===== config.mk =====
export PLATFORM = ihp-sg13g2
export DESIGN_NAME = karatsuba_accumulator
export DESIGN_NICKNAME = d
export VERILOG_FILES = /design/src/rtl/karatsuba_pkg.sv /design/src/rtl/acc_adder.sv /design/src/rtl/karatsuba_accumulator.sv
export SDC_FILE = /design/constraint.sdc
export NUM_CORES = 1
export LEC_CHECK = 0
export BUFFER_PORTS_ARGS = -buffer_cell sg13g2_buf_2
export CORE_MARGIN = 24
export CORE_UTILIZATION = 50
export DETAILED_ROUTE_END_ITERATION = 10
export PLACE_DENSITY = 0.72
export REMOVE_ABC_BUFFERS = 1
export SLEW_MARGIN = 10
export SYNTH_ARGS = -nofsm -noshare
export SYNTH_HDL_FRONTEND = slang
export SYNTH_SLANG_ARGS = --single-unit

===== constraint.sdc =====
create_clock -name clock -period 2.04 [get_ports clock]
set_input_delay 0.408 -clock clock [delete_from_list [all_inputs] [get_ports clock]]
set_output_delay 0.408 -clock clock [all_outputs]
set_load 0.005 [all_outputs]

===== src/rtl/karatsuba_pkg.sv =====
// Shared types and constants for the Karatsuba multiplier datapath and its accumulator back end.
package karatsuba_pkg;

   localparam int unsigned PROD_W    = 16;
   localparam int unsigned DEF_COUNT = 4;
   localparam int unsigned DEF_ACC_W = 24;

   typedef enum logic [1:0] {
      ST_IDLE  = 2'd0,
      ST_ACCUM = 2'd1,
      ST_HOLD  = 2'd2
   } acc_state_t;

endpackage : karatsuba_pkg


===== src/rtl/acc_adder.sv =====
// Unsigned ACC_W-bit + PROD_W-bit adder with carry-out, purely combinational.
module acc_adder
   import karatsuba_pkg::*;
#(
   parameter int unsigned ACC_W = DEF_ACC_W
) (
   input  logic [ACC_W-1:0]  acc,
   input  logic [PROD_W-1:0] addend,
   output logic [ACC_W-1:0]  sum_c,
   output logic              carry_c
);

   localparam int unsigned SUM_W = ACC_W + 1;

   logic [SUM_W-1:0] total;

   assign total   = SUM_W'(acc) + SUM_W'(addend);
   assign sum_c   = total[ACC_W-1:0];
   assign carry_c = total[ACC_W];

endmodule : acc_adder


===== src/rtl/karatsuba_accumulator.sv =====
// Sums batches of COUNT unsigned products and presents each batch sum with a sticky overflow flag.
module karatsuba_accumulator
   import karatsuba_pkg::*;
#(
   parameter int unsigned COUNT = DEF_COUNT,
   parameter int unsigned ACC_W = DEF_ACC_W
) (
   input  logic              clock,
   input  logic              reset,
   input  logic              clear,
   input  logic [PROD_W-1:0] prod,
   input  logic              prod_valid,
   output logic              prod_ready,
   output logic [ACC_W-1:0]  sum,
   output logic              sum_valid,
   input  logic              sum_ready,
   output logic              sum_overflow,
   output logic              busy
);

   localparam int unsigned CNT_W = $clog2(COUNT + 1);

   acc_state_t       state, state_nxt;
   logic [ACC_W-1:0] acc, acc_nxt;
   logic [CNT_W-1:0] cnt, cnt_nxt;
   logic             ovf, ovf_nxt;
   logic             accept;
   logic [ACC_W-1:0] add_sum;
   logic             add_carry;

   acc_adder #(
      .ACC_W (ACC_W)
   ) u_acc_adder (
      .acc     (acc),
      .addend  (prod),
      .sum_c   (add_sum),
      .carry_c (add_carry)
   );

   assign accept = prod_valid && (state != ST_HOLD);

   // Handshake flags decode straight from the state register, so no input reaches an output.
   assign prod_ready   = (state != ST_HOLD);
   assign sum_valid    = (state == ST_HOLD);
   assign busy         = (state != ST_IDLE);
   assign sum          = acc;
   assign sum_overflow = ovf;

   always_ff @(posedge clock or negedge reset) begin
      if (!reset) begin
         state <= ST_IDLE;
      end else begin
         state <= state_nxt;
      end
   end

   // Clear wins over any accept or sum handshake in the same cycle.
   always_comb begin
      state_nxt = state;
      acc_nxt   = acc;
      cnt_nxt   = cnt;
      ovf_nxt   = ovf;
      if (clear) begin
         state_nxt = ST_IDLE;
         acc_nxt   = '0;
         cnt_nxt   = '0;
         ovf_nxt   = 1'b0;
      end else begin
         case (state)
            ST_IDLE: begin
               if (accept) begin
                  acc_nxt   = ACC_W'(prod);
                  cnt_nxt   = CNT_W'(1);
                  ovf_nxt   = 1'b0;
                  state_nxt = (COUNT == 1) ? ST_HOLD : ST_ACCUM;
               end
            end
            ST_ACCUM: begin
               if (accept) begin
                  acc_nxt = add_sum;
                  ovf_nxt = ovf | add_carry;
                  cnt_nxt = cnt + CNT_W'(1);
                  if (cnt == CNT_W'(COUNT - 1)) begin
                     state_nxt = ST_HOLD;
                  end
               end
            end
            ST_HOLD: begin
               if (sum_ready) begin
                  state_nxt = ST_IDLE;
                  acc_nxt   = '0;
                  cnt_nxt   = '0;
                  ovf_nxt   = 1'b0;
               end
            end
            default: begin
               state_nxt = ST_IDLE;
               acc_nxt   = '0;
               cnt_nxt   = '0;
               ovf_nxt   = 1'b0;
            end
         endcase
      end
   end

   always_ff @(posedge clock or negedge reset) begin
      if (!reset) begin
         acc <= '0;
         cnt <= '0;
         ovf <= 1'b0;
      end else begin
         acc <= acc_nxt;
         cnt <= cnt_nxt;
         ovf <= ovf_nxt;
      end
   end

endmodule : karatsuba_accumulator


==> impl_summary.log, run 1 <==
[metrics] synthesis-stage register bit count: 30
[metrics] Critical Path Source Type: flop
[metrics] category of the most critical setup path: reg2reg
[metrics] Final Net Count: 466
[metrics] Metal3 routed wirelength: 4600 um
[metrics] Metal4 wire length: 537 um
[metrics] Highest Clock Rate: 532 MHz
[metrics] clock sink count: 30
[metrics] HP Start: cnt[2]
[metrics] post-synthesis instance total: 366
[metrics] first-pass detailed-route iteration total: 4
[metrics] final weighted congestion of routability-driven global placement: 0.501
[metrics] share of the synthesized area in the top cell type: 0.312
[metrics] average routed wire per standard cell: 23.6 um
[metrics] total gr overflow: 0
[metrics] class of the tightest hold or removal check: reg2reg
[metrics] multiplexer fraction of the synthesized cell area: 0.0463
[metrics] clock tree from TritonCTS: built
[metrics] Num CTS Buffers: 9
[metrics] worst path arrival time: 1.97 ns
[metrics] power density over the cells: 307 mW/mm^2
[metrics] number of distinct library cells after synthesis: 32
[metrics] share of cells above drive strength 1: 0.157
[metrics] synthesized-area fraction occupied by ao, oa, aoi and oai cells: 0.261
[metrics] maximum ir drop on the vdd rail: slightly below 0.009 V
[metrics] number of antenna violations at the first check in global routing: 0
[metrics] result of the run: finished clean
[metrics] maximum buffer depth of the clock tree: 2
[metrics] worst hold endpoint: cnt[2]
[metrics] number of max-slew violations in the final report: 0
[metrics] highest-count cells in the layout ignoring fill and taps: 50 x o21ai_1, 50 x buf_2, 40 x buf_1
[metrics] hold slack: 0.320 ns
[metrics] ant diodes: 0
[metrics] RSZ-0062 raised after global routing: no
[metrics] detailed placer's ending HPWL: 8410 um
[metrics] area inside the core boundary: 0.00916 mm^2
[metrics] sum of negative setup slack: 0 ns
[metrics] drc violations: 0
[metrics] Starting Density: 0.513
[metrics] Port Buffer Count: 48
[metrics] post-route total power: 1.66 mW
[metrics] worst-path maximum fanout: 8
[metrics] pin slew with the least headroom to its limit: 0.304 ns
[metrics] cell at the root of the clock tree: buf_4
[metrics] maximum number of pins on one net before global-route repair: 9
[metrics] Max Clock Skew: 0.00818 ns
[metrics] number of endpoints failing setup at the final stage: 0
[metrics] Crit path required time: between 2 and 2.5 ns
[metrics] Final Worst Setup Slack: 0.162 ns
[metrics] share of the clock period used by the worst path after layout: 0.921
[metrics] Metal2 Routed Length: around 5400 um
[metrics] Leak: 250 nW
[metrics] Hold Path Depth: 2
[metrics] detail-routed via count per cell: 6.32
[metrics] clock insertion delay at the later pin of the skew report: 0.22 ns
[metrics] number of max-fanout violations in the final report: 0
[metrics] IO Pins: 49
[metrics] XOR/XNOR share of the synthesized area: 0.00926
[metrics] die boundary height: roughly 150 um
[metrics] final-report hold violation count: 0
[metrics] clock transition at the register clock pins on the worst setup and hold paths after CTS: 0.04 ns
[metrics] depth of the most critical reg-to-reg path: 12
[metrics] total of max-cap violations: 0
[metrics] Die Wd: roughly 150 um
[metrics] RR Startpoint: sum[5]
[metrics] hold buffers post-CTS: 0
[metrics] fillcell total: 563
[metrics] nature of the critical path endpoint: flop
[metrics] most used flip-flop cell after synthesis: dfrbpq_1
[metrics] overall via count from detail_route: between 2k and 3k
[metrics] synth warn: 1
[metrics] Initial DRC Count: around 240
[metrics] number of H-tree levels: 3
[metrics] final wirelength: 10500 um
[metrics] wire length of the first global-routing pass: 17300 um
[metrics] Total Die Area: 0.0210 mm^2
[metrics] Place WS: around 0.027 ns
[metrics] sequential share of the synthesized area: 0.312
[metrics] Post-Synthesis Cell Area: 0.00470 mm^2
[metrics] core utilization of the finished layout: 0.588
[metrics] minimum period implied by the final worst setup slack: 1.88 ns
[metrics] via count of the first global-routing pass: 2797
[metrics] internal reg-to-reg setup slack: roughly 0.16 ns
[metrics] FF-to-FF End: sum[12]
[metrics] Avg Synthesized Cell Area: 12.9 um^2
[metrics] area delta synth->final: 14.5%
[metrics] main combinational cell family by area after synthesis: simple AND/OR/NAND/NOR gates
[metrics] gr usage total: 0.0690
[metrics] post-detailed-route count of antenna-violating nets: 0
[metrics] simple logic cell fraction of the synthesized area: 0.294
[metrics] area leader, netlist: dfrbpq_1
[metrics] Relative slew margins: 0.879
[metrics] # rows: 25
[metrics] tap cells: 0
[metrics] cell types with the largest area share after synthesis: dfrbpq_1 31%, o21ai_1 9.6%, a21oi_1 6.0%
logic make-up after synthesis:
family | count (synthesis)
XOR/XNOR | 3
AO/OA/AOI/OAI | 121
multiplexers | 12
flip-flops | 30
AND/OR/NAND/NOR | 152
buffers and inverters | 48
cells in the mapped netlist (4+ instances only):
cell,count
a22oi_1,15
buf_1,17
nand2b_1,8
dfrbpq_1,30
a21oi_1,31
a221oi_1,5
or3_1,8
nand3_1,16
inv_1,24
and2_1,7
or2_1,6
a21o_1,17
nand3b_1,4
o21ai_1,50
nor2_1,31
nand2_1,26
nand4_1,12
nor3_1,17
mux2_1,12
nor4_1,5
worst max-delay path by stage:
stage,startpoint,endpoint,slack (ns)
after floorplan,state[0],sum[7],-0.38
after global placement,prod[6],sum[19],0.04
after detailed placement,prod[0],sum[17],0.03
after CTS,sum[1],sum[17],0.15
after global routing,sum[5],sum[12],0.002
final,sum[5],sum[12],0.16
registers in the layout, indices dropped and copies added (netlist names):
signal	cells
sum_overflow	1
sum	24
state	2
cnt	3
layout make-up:
type	instances	area, um^2	share of cell area
clock buffers	9	131	0.0242
clock inverters	2	10.9	0.00202
inverters	25	138	0.0256
multi-input cells	288	2880	0.535
flip-flops and latches	30	1470	0.273
repair buffers	91	758	0.141
layer usage:
layer   up-vias  part of all wire  track usage
Metal1     1492                 -            -
Metal2     1233              0.51        0.181
Metal3       86              0.44        0.103
Metal4        2             0.051      0.00173
Metal5        -            0.0010            0
stage by stage:
step,cells,area (um^2)
after global placement,432,5220
final,445,5390
after detailed placement,432,5220
after floorplan,343,4480
after global routing,445,5390
after CTS,443,5360
power breakdown:
group / switching, mW / internal (mW) / total [mW]
Combinational: 0.250 / 0.197 / 0.447
Sequential: 0.0472 / 0.859 / 0.906
Clock: 0.138 / 0.164 / 0.303
Total: 0.436 / 1.22 / 1.66
critical path, cell delays in order, from the launching register on:
cell and delay [ns]:
dfrbpq_1 0.26, buf_2 0.16, a21oi_1 0.08, a21oi_1 0.08
a221oi_1 0.06, o21ai_1 0.16, buf_1 0.16, nor2_2 0.07
a221oi_1 0.28, mux2_1 0.22, a21oi_1 0.08, a21o_1 0.08
o21ai_1 0.05
what timing repair did:
item / in CTS / in global routing
setup buffers: 0 / 2
endpoints found under the setup margin: 0 / 8
gates resized for setup: 0 / 1
(Power assumes the default switching activity.)
==> run 2, diff against run 1 <==
==> constraint.sdc (replaced) <==
create_clock -name clock -period 2.04 [get_ports clock]
set_input_delay 0.408 -clock clock [delete_from_list [all_inputs] [get_ports clock]]
set_output_delay 0.408 -clock clock [all_outputs]
set_load 0.1 [all_outputs]
==> impl_summary.log, run 2 (synthesized netlist as in run 1, its figures left out) <==
[metrics] result of the run: finished clean
[metrics] detailed placer's ending HPWL: 8180 um (-2.6%)
[metrics] list of cells traversed by the critical path: buf_1, nand4_1, nand3_1, nor3_1, o21ai_1, buf_1, buf_1, or3_1, nand4_1, nor4_1, o21ai_1, nand2b_1
[metrics] FF-to-FF End: sum[7]
[metrics] # rows: 25 (unchanged)
[metrics] largest stage delay on the critical path: 0.26 ns (-0.02 ns)
[metrics] slowest stage cell, crit path: dfrbpq_1
[metrics] Non-Filler Instances: 447 (+0.45%)
[metrics] number of max-fanout violations in the final report: 0 (unchanged)
[metrics] number of max-slew violations in the final report: 0 (unchanged)
[metrics] RSZ-0062 raised after global routing: no
[metrics] Highest Clock Rate: 539 MHz (+1.3%)
[metrics] clock sink count: 30 (unchanged)
[metrics] total gr overflow: 0 (unchanged)
[metrics] nature of the critical path endpoint: flop
[metrics] worst hold endpoint: cnt[2]
[metrics] number of endpoints failing setup at the final stage: 0 (unchanged)
[metrics] highest-count cells in the layout ignoring fill and taps: 50 x o21ai_1, 50 x buf_2, 42 x buf_1
[metrics] pin slew with the least headroom to its limit: 0.289 ns (-0.0158 ns)
[metrics] worst path arrival time: 1.96 ns (about the same)
[metrics] final wirelength: 10400 um (-1.5%)
[metrics] post-detailed-route count of antenna-violating nets: 0 (unchanged)
[metrics] ant diodes: 0 (unchanged)
[metrics] RR Startpoint: sum[2]
[metrics] IO Pins: 49 (unchanged)
[metrics] gr usage total: 0.0670 (-0.00206)
[metrics] minimum period implied by the final worst setup slack: 1.85 ns (-0.0235 ns)
[metrics] category of the most critical setup path: reg2reg
[metrics] Starting Density: 0.513 (unchanged)
[metrics] Max Clock Skew: 0.00439 ns (-0.00379 ns)
[metrics] Final Worst Setup Slack: 0.185 ns (+0.0235 ns)
[metrics] via count of the first global-routing pass: 2727 (-2.5%)
[metrics] number of antenna violations at the first check in global routing: 0 (unchanged)
[metrics] internal reg-to-reg setup slack: 0.19 ns (+0.02 ns)
[metrics] Leak: 255 nW (+1.8%)
[metrics] Hold Path Depth: 2 (unchanged)
[metrics] Die Wd: 145 um (unchanged)
[metrics] number of H-tree levels: 3 (unchanged)
[metrics] class of the tightest hold or removal check: reg2reg
[metrics] Num CTS Buffers: 9 (unchanged)
[metrics] Place WS: 0.0118 ns (-0.0153 ns)
[metrics] depth of the most critical reg-to-reg path: 12 (unchanged)
[metrics] Critical Path Source Type: flop
[metrics] final-report hold violation count: 0 (unchanged)
[metrics] Initial DRC Count: 219 (-8.0%)
[metrics] maximum number of pins on one net before global-route repair: 9 (unchanged)
[metrics] sum of negative setup slack: 0 ns (unchanged)
[metrics] critical path buffer and inverter count: 3 (+1)
[metrics] share of the clock period used by the worst path after layout: 0.909 (-0.0115)
[metrics] drc violations: 0 (unchanged)
[metrics] CP top delay family: simple AND/OR/NAND/NOR gates
[metrics] maximum ir drop on the vdd rail: 0.00396 V (-54%)
[metrics] cell total after placement: 433 (+0.23%)
[metrics] total of max-cap violations: 0 (unchanged)
[metrics] clock insertion delay at the later pin of the skew report: 0.22 ns (about the same)
[metrics] Crit path required time: 2.15 ns (+0.02 ns)
[metrics] Final Net Count: 468 (+0.43%)
[metrics] detail-routed via count per cell: 6.35 (+0.40%)
[metrics] final weighted congestion of routability-driven global placement: 0.501 (about the same)
[metrics] Largest register FFs: 24 (unchanged)
[metrics] maximum buffer depth of the clock tree: 2 (unchanged)
[metrics] first-pass detailed-route iteration total: 4 (unchanged)
[metrics] post-route total power: 1.82 mW (+9.8%)
[metrics] power density over the cells: 337 mW/mm^2 (+9.6%)
[metrics] cell at the root of the clock tree: buf_4
[metrics] clock transition at the register clock pins on the worst setup and hold paths after CTS: 0.04 ns (about the same)
[metrics] hold slack: 0.310 ns (-0.0102 ns)
[metrics] tap cells: 0 (unchanged)
[metrics] overall via count from detail_route: 2837 (+0.85%)
[metrics] wire length of the first global-routing pass: 16700 um (-3.1%)
[metrics] worst-path maximum fanout: 7 (-1)
[metrics] average routed wire per standard cell: 23.2 um (-1.9%)
[metrics] Port Buffer Count: 48 (unchanged)
[metrics] HP Start: cnt[2]
[metrics] Relative slew margins: 0.885 (+0.00628)
[metrics] post-CTS sizing: 0 (unchanged)
[metrics] area inside the core boundary: 0.00916 mm^2 (unchanged)
[metrics] Most common cell on crit path: buf_1
[metrics] clock tree from TritonCTS: built
[metrics] area delta synth->final: 14.7%
[metrics] Total Die Area: 0.0210 mm^2 (unchanged)
[metrics] share of cells above drive strength 1: 0.154 (-0.00294)
[metrics] die boundary height: 145 um (unchanged)
==> run 2: layer usage <==
metal	global-route usage	wire length, um
Metal2	0.173	5480
Metal3	0.103	4550
Metal4	0.000647	336
Metal5	0	0
==> run 2: tightest hold or removal path, stage by stage (launching register included) <==
cell      delay, ns
dfrbpq_1       0.20
nand2_1        0.04
o21ai_1        0.04
==> run 2: through the flow <==
step,util,instance area [um^2]
6_report,0.589,5400
5_1_grt,0.589,5400
4_1_cts,0.586,5370
3_5_place_dp,0.570,5230
3_3_place_gp,0.570,5230
2_1_floorplan,-,4480
==> run 2: cell type report <==
cell class	count	area [um^2]
fill	540	3760
multi-input combinational	288	2880
sequential	30	1470
timing repair buffer	93	773
inverter	25	138
clock buffer	9	131
clock inverter	2	10.9
==> run 2: report_power, final <==
| group | switching, mW | internal (mW) |
|---|---|---|
| Sequential | 0.0460 | 0.859 |
| Combinational | 0.410 | 0.199 |
| Clock | 0.140 | 0.164 |
| Total | 0.596 | 1.22 |
==> run 2: repair_timing <==
| item | in CTS | in global routing |
|---|---|---|
| setup endpoints to repair | 0 | 6 |
| hold buffers | 0 | 0 |
| setup buffers | 0 | 3 |
==> run 2: worst max-delay path by stage <==
stage | start | endpoint | slack, ns | cells after the start
2_1_floorplan | state[0] | sum[7] | -1.43 | 12
3_3_place_gp | prod[6] | sum[19] | 0.03 | 10
3_5_place_dp | prod[6] | sum[17] | 0.01 | 11
4_1_cts | sum[1] | sum[19] | 0.16 | 10
5_1_grt | sum[1] | sum[12] | 0.007 | 11
6_report | sum[2] | sum[7] | 0.19 | 12
==> run 3, diff against run 2 <==
CORE_ASPECT_RATIO = 1.75   (was not set)
PLACE_DENSITY = not set   (was 0.72)
PLACE_DENSITY_LB_ADDON = 0.3   (was not set)
==> impl_summary.log, run 3 (synthesized netlist as in run 1, its figures left out) <==
[metrics] area inside the core boundary: 0.00910 mm^2 (-0.67%)
[metrics] final wirelength: 10600 um (+2.5%)
[metrics] Final Net Count: 464 (-0.85%)
[metrics] Die Wd: 121 um (-16%)
[metrics] number of max-slew violations in the final report: 0 (unchanged)
[metrics] footprint of the multi-input gates: 0.00288 mm^2 (+0.19%)
[metrics] overall via count from detail_route: 2833 (-0.14%)
[metrics] RSZ-0062 raised after global routing: no
[metrics] post-route total power: 1.82 mW (about the same)
[metrics] pin slew with the least headroom to its limit: 0.306 ns (+0.0174 ns)
[metrics] power density over the cells: 339 mW/mm^2 (+0.72%)
[metrics] number of max-fanout violations in the final report: 0 (unchanged)
[metrics] maximum number of pins on one net before global-route repair: 9 (unchanged)
[metrics] highest-count cells in the layout ignoring fill and taps: 50 x o21ai_1, 48 x buf_2, 41 x buf_1
[metrics] detail-routed via count per cell: 6.40 (+0.76%)
[metrics] sequential fraction of design power: 0.500 (+0.002)
[metrics] sum of negative setup slack: 0 ns (unchanged)
[metrics] Leak: 249 nW (-2.1%)
[metrics] clock transition at the register clock pins on the worst setup and hold paths after CTS: 0.04 ns (about the same)
[metrics] Max Clock Skew: 0.00794 ns (+0.00355 ns)
[metrics] IO Pins: 49 (unchanged)
[metrics] Initial DRC Count: 290 (+32%)
[metrics] Num CTS Buffers: 9 (unchanged)
[metrics] maximum ir drop on the vdd rail: 0.00413 V (+4.2%)
[metrics] post-detailed-route count of antenna-violating nets: 0 (unchanged)
[metrics] hold slack: 0.320 ns (+0.00940 ns)
[metrics] worst path arrival time: 1.94 ns (-0.02 ns)
[metrics] fillcell total: 551 (+2.0%)
[metrics] via count of the first global-routing pass: 2559 (-6.2%)
[metrics] total net switching power: 603 uW (+1.1%)
[metrics] Total Die Area: 0.0214 mm^2 (+1.7%)
[metrics] worst-path maximum fanout: 7 (unchanged)
[metrics] first-pass detailed-route iteration total: 4 (unchanged)
[metrics] Highest Clock Rate: 548 MHz (+1.6%)
[metrics] # rows: 33 (+32%)
[metrics] total gr overflow: 0 (unchanged)
[metrics] final weighted congestion of routability-driven global placement: 0.484 (-3.3%)
[metrics] number of antenna violations at the first check in global routing: 0 (unchanged)
[metrics] drc violations: 0 (unchanged)
[metrics] clock insertion delay at the later pin of the skew report: 0.23 ns (about the same)
[metrics] number of endpoints failing setup at the final stage: 0 (unchanged)
[metrics] gr usage total: 0.0703 (+0.00335)
[metrics] clock sink count: 30 (unchanged)
[metrics] share of cells above drive strength 1: 0.151 (-0.00312)
[metrics] core utilization of the finished layout: 0.589 (about the same)
[metrics] area delta synth->final: 14.0%
[metrics] clock tree from TritonCTS: built
[metrics] Port Buffer Count: 48 (unchanged)
[metrics] clock network fraction of design power: 0.171 (+0.004)
[metrics] class of the tightest hold or removal check: reg2reg
[metrics] cell total after placement: 432 (-0.23%)
[metrics] Starting Density: 0.517 (+0.00348)
[metrics] leading cell type in the layout, fill and taps excluded: o21ai_1
[metrics] detailed placer's ending HPWL: 8470 um (+3.5%)
[metrics] final-report hold violation count: 0 (unchanged)
[metrics] Switching Fraction: 0.331 (+0.00333)
[metrics] result of the run: finished clean
[metrics] cell at the root of the clock tree: buf_4
[metrics] FF/Latch Area: 0.00147 mm^2 (unchanged)
[metrics] total of max-cap violations: 0 (unchanged)
[metrics] maximum buffer depth of the clock tree: 2 (unchanged)
[metrics] category of the most critical setup path: reg2reg
[metrics] nature of the critical path endpoint: flop
[metrics] internal power of the cells: 1.22 mW (-0.42%)
[metrics] share of the clock period used by the worst path after layout: 0.895 (-0.0145)
[metrics] die boundary height: 176 um (+22%)
[metrics] minimum period implied by the final worst setup slack: 1.83 ns (-0.0295 ns)
[metrics] Relative slew margins: 0.878 (-0.00695)
[metrics] number of H-tree levels: 3 (unchanged)
[metrics] Critical Path Source Type: flop
[metrics] average routed wire per standard cell: 24.0 um (+3.4%)
[metrics] Largest register FFs: 24 (unchanged)
[metrics] Crit path required time: 2.15 ns (about the same)
[metrics] wire length of the first global-routing pass: 16700 um (about the same)
[metrics] tap cells: 0 (unchanged)
[metrics] Comb pwr share: 0.329 (-0.006)
[metrics] ant diodes: 0 (unchanged)
[metrics] Non-Filler Instances: 443 (-0.89%)
-- run 3: cell types whose count changed in the layout (fill, tap and decap cells not counted), sizes merged --
| cell | delta |
|---|---|
| buf | -4 |
-- run 3: layer usage --
layer / global-route usage / up-vias / wire (um)
Metal1: - / 1493 / -
Metal3: 0.0841 / 95 / 3960
Metal2: 0.209 / 1245 / 5980
Metal5: 0 / - / 0
Metal4: 0.00174 / 0 / 679
-- run 3: path summary, 6_finish.rpt --
check                                end  startpoint  slack, ns  cells past startpoint
worst max-delay path              sum[6]      sum[0]       0.21                     11
worst min-delay path              cnt[2]      cnt[2]       0.32                      2
worst max register to register    sum[6]      sum[0]       0.21                     11
worst min register to register    cnt[2]      cnt[2]       0.32                      2
max in group asynchronous        sum[22]       reset       1.18                      3
min in group asynchronous       state[0]       reset       0.38                      1
-- run 3: area by class of cell --
| class | instances | share of cell area |
|---|---|---|
| inverters | 25 | 0.0257 |
| multi-input cells | 288 | 0.537 |
| repair buffers | 89 | 0.137 |
| clock buffers | 9 | 0.0244 |
| flip-flops and latches | 30 | 0.274 |
| clock inverters | 2 | 0.00203 |
-- run 3: power groups by stage --
stage	sequential [mW]	combinational [mW]	clock [mW]
2_1_floorplan	1.08	0.268	0
3_3_place_gp	0.918	0.586	0
3_5_place_dp	0.919	0.597	0
4_1_cts	0.912	0.598	0.320
5_1_grt	0.919	0.646	0.342
6_report	0.911	0.598	0.311
-- run 3: what timing repair did --
| item | in CTS | in global routing |
|---|---|---|
| setup buffers | 0 | 0 |
| hold buffers | 0 | 0 |
| endpoints found under the setup margin | 0 | 11 |
| gates resized for setup | 0 | 1 |
-- run 3: through the flow --
| step | worst slack, ns | area (um^2) |
|---|---|---|
| after floorplan | -1.43 | 4480 |
| after global placement | 0.0836 | 5220 |
| after detailed placement | 0.0505 | 5220 |
| after CTS | 0.176 | 5360 |
| after global routing | 0.0253 | 5360 |
| final | 0.215 | 5360 |
-- run 3: critical path, stage by stage (launching register included) --
cell	delay [ns]
dfrbpq_1	0.23
buf_1	0.12
nand4_1	0.06
nand4_1	0.16
nor3_1	0.18
o21ai_1	0.13
o21ai_1	0.17
a21oi_1	0.20
mux2_1	0.18
a21oi_1	0.07
nor3_1	0.11
a21o_1	0.09
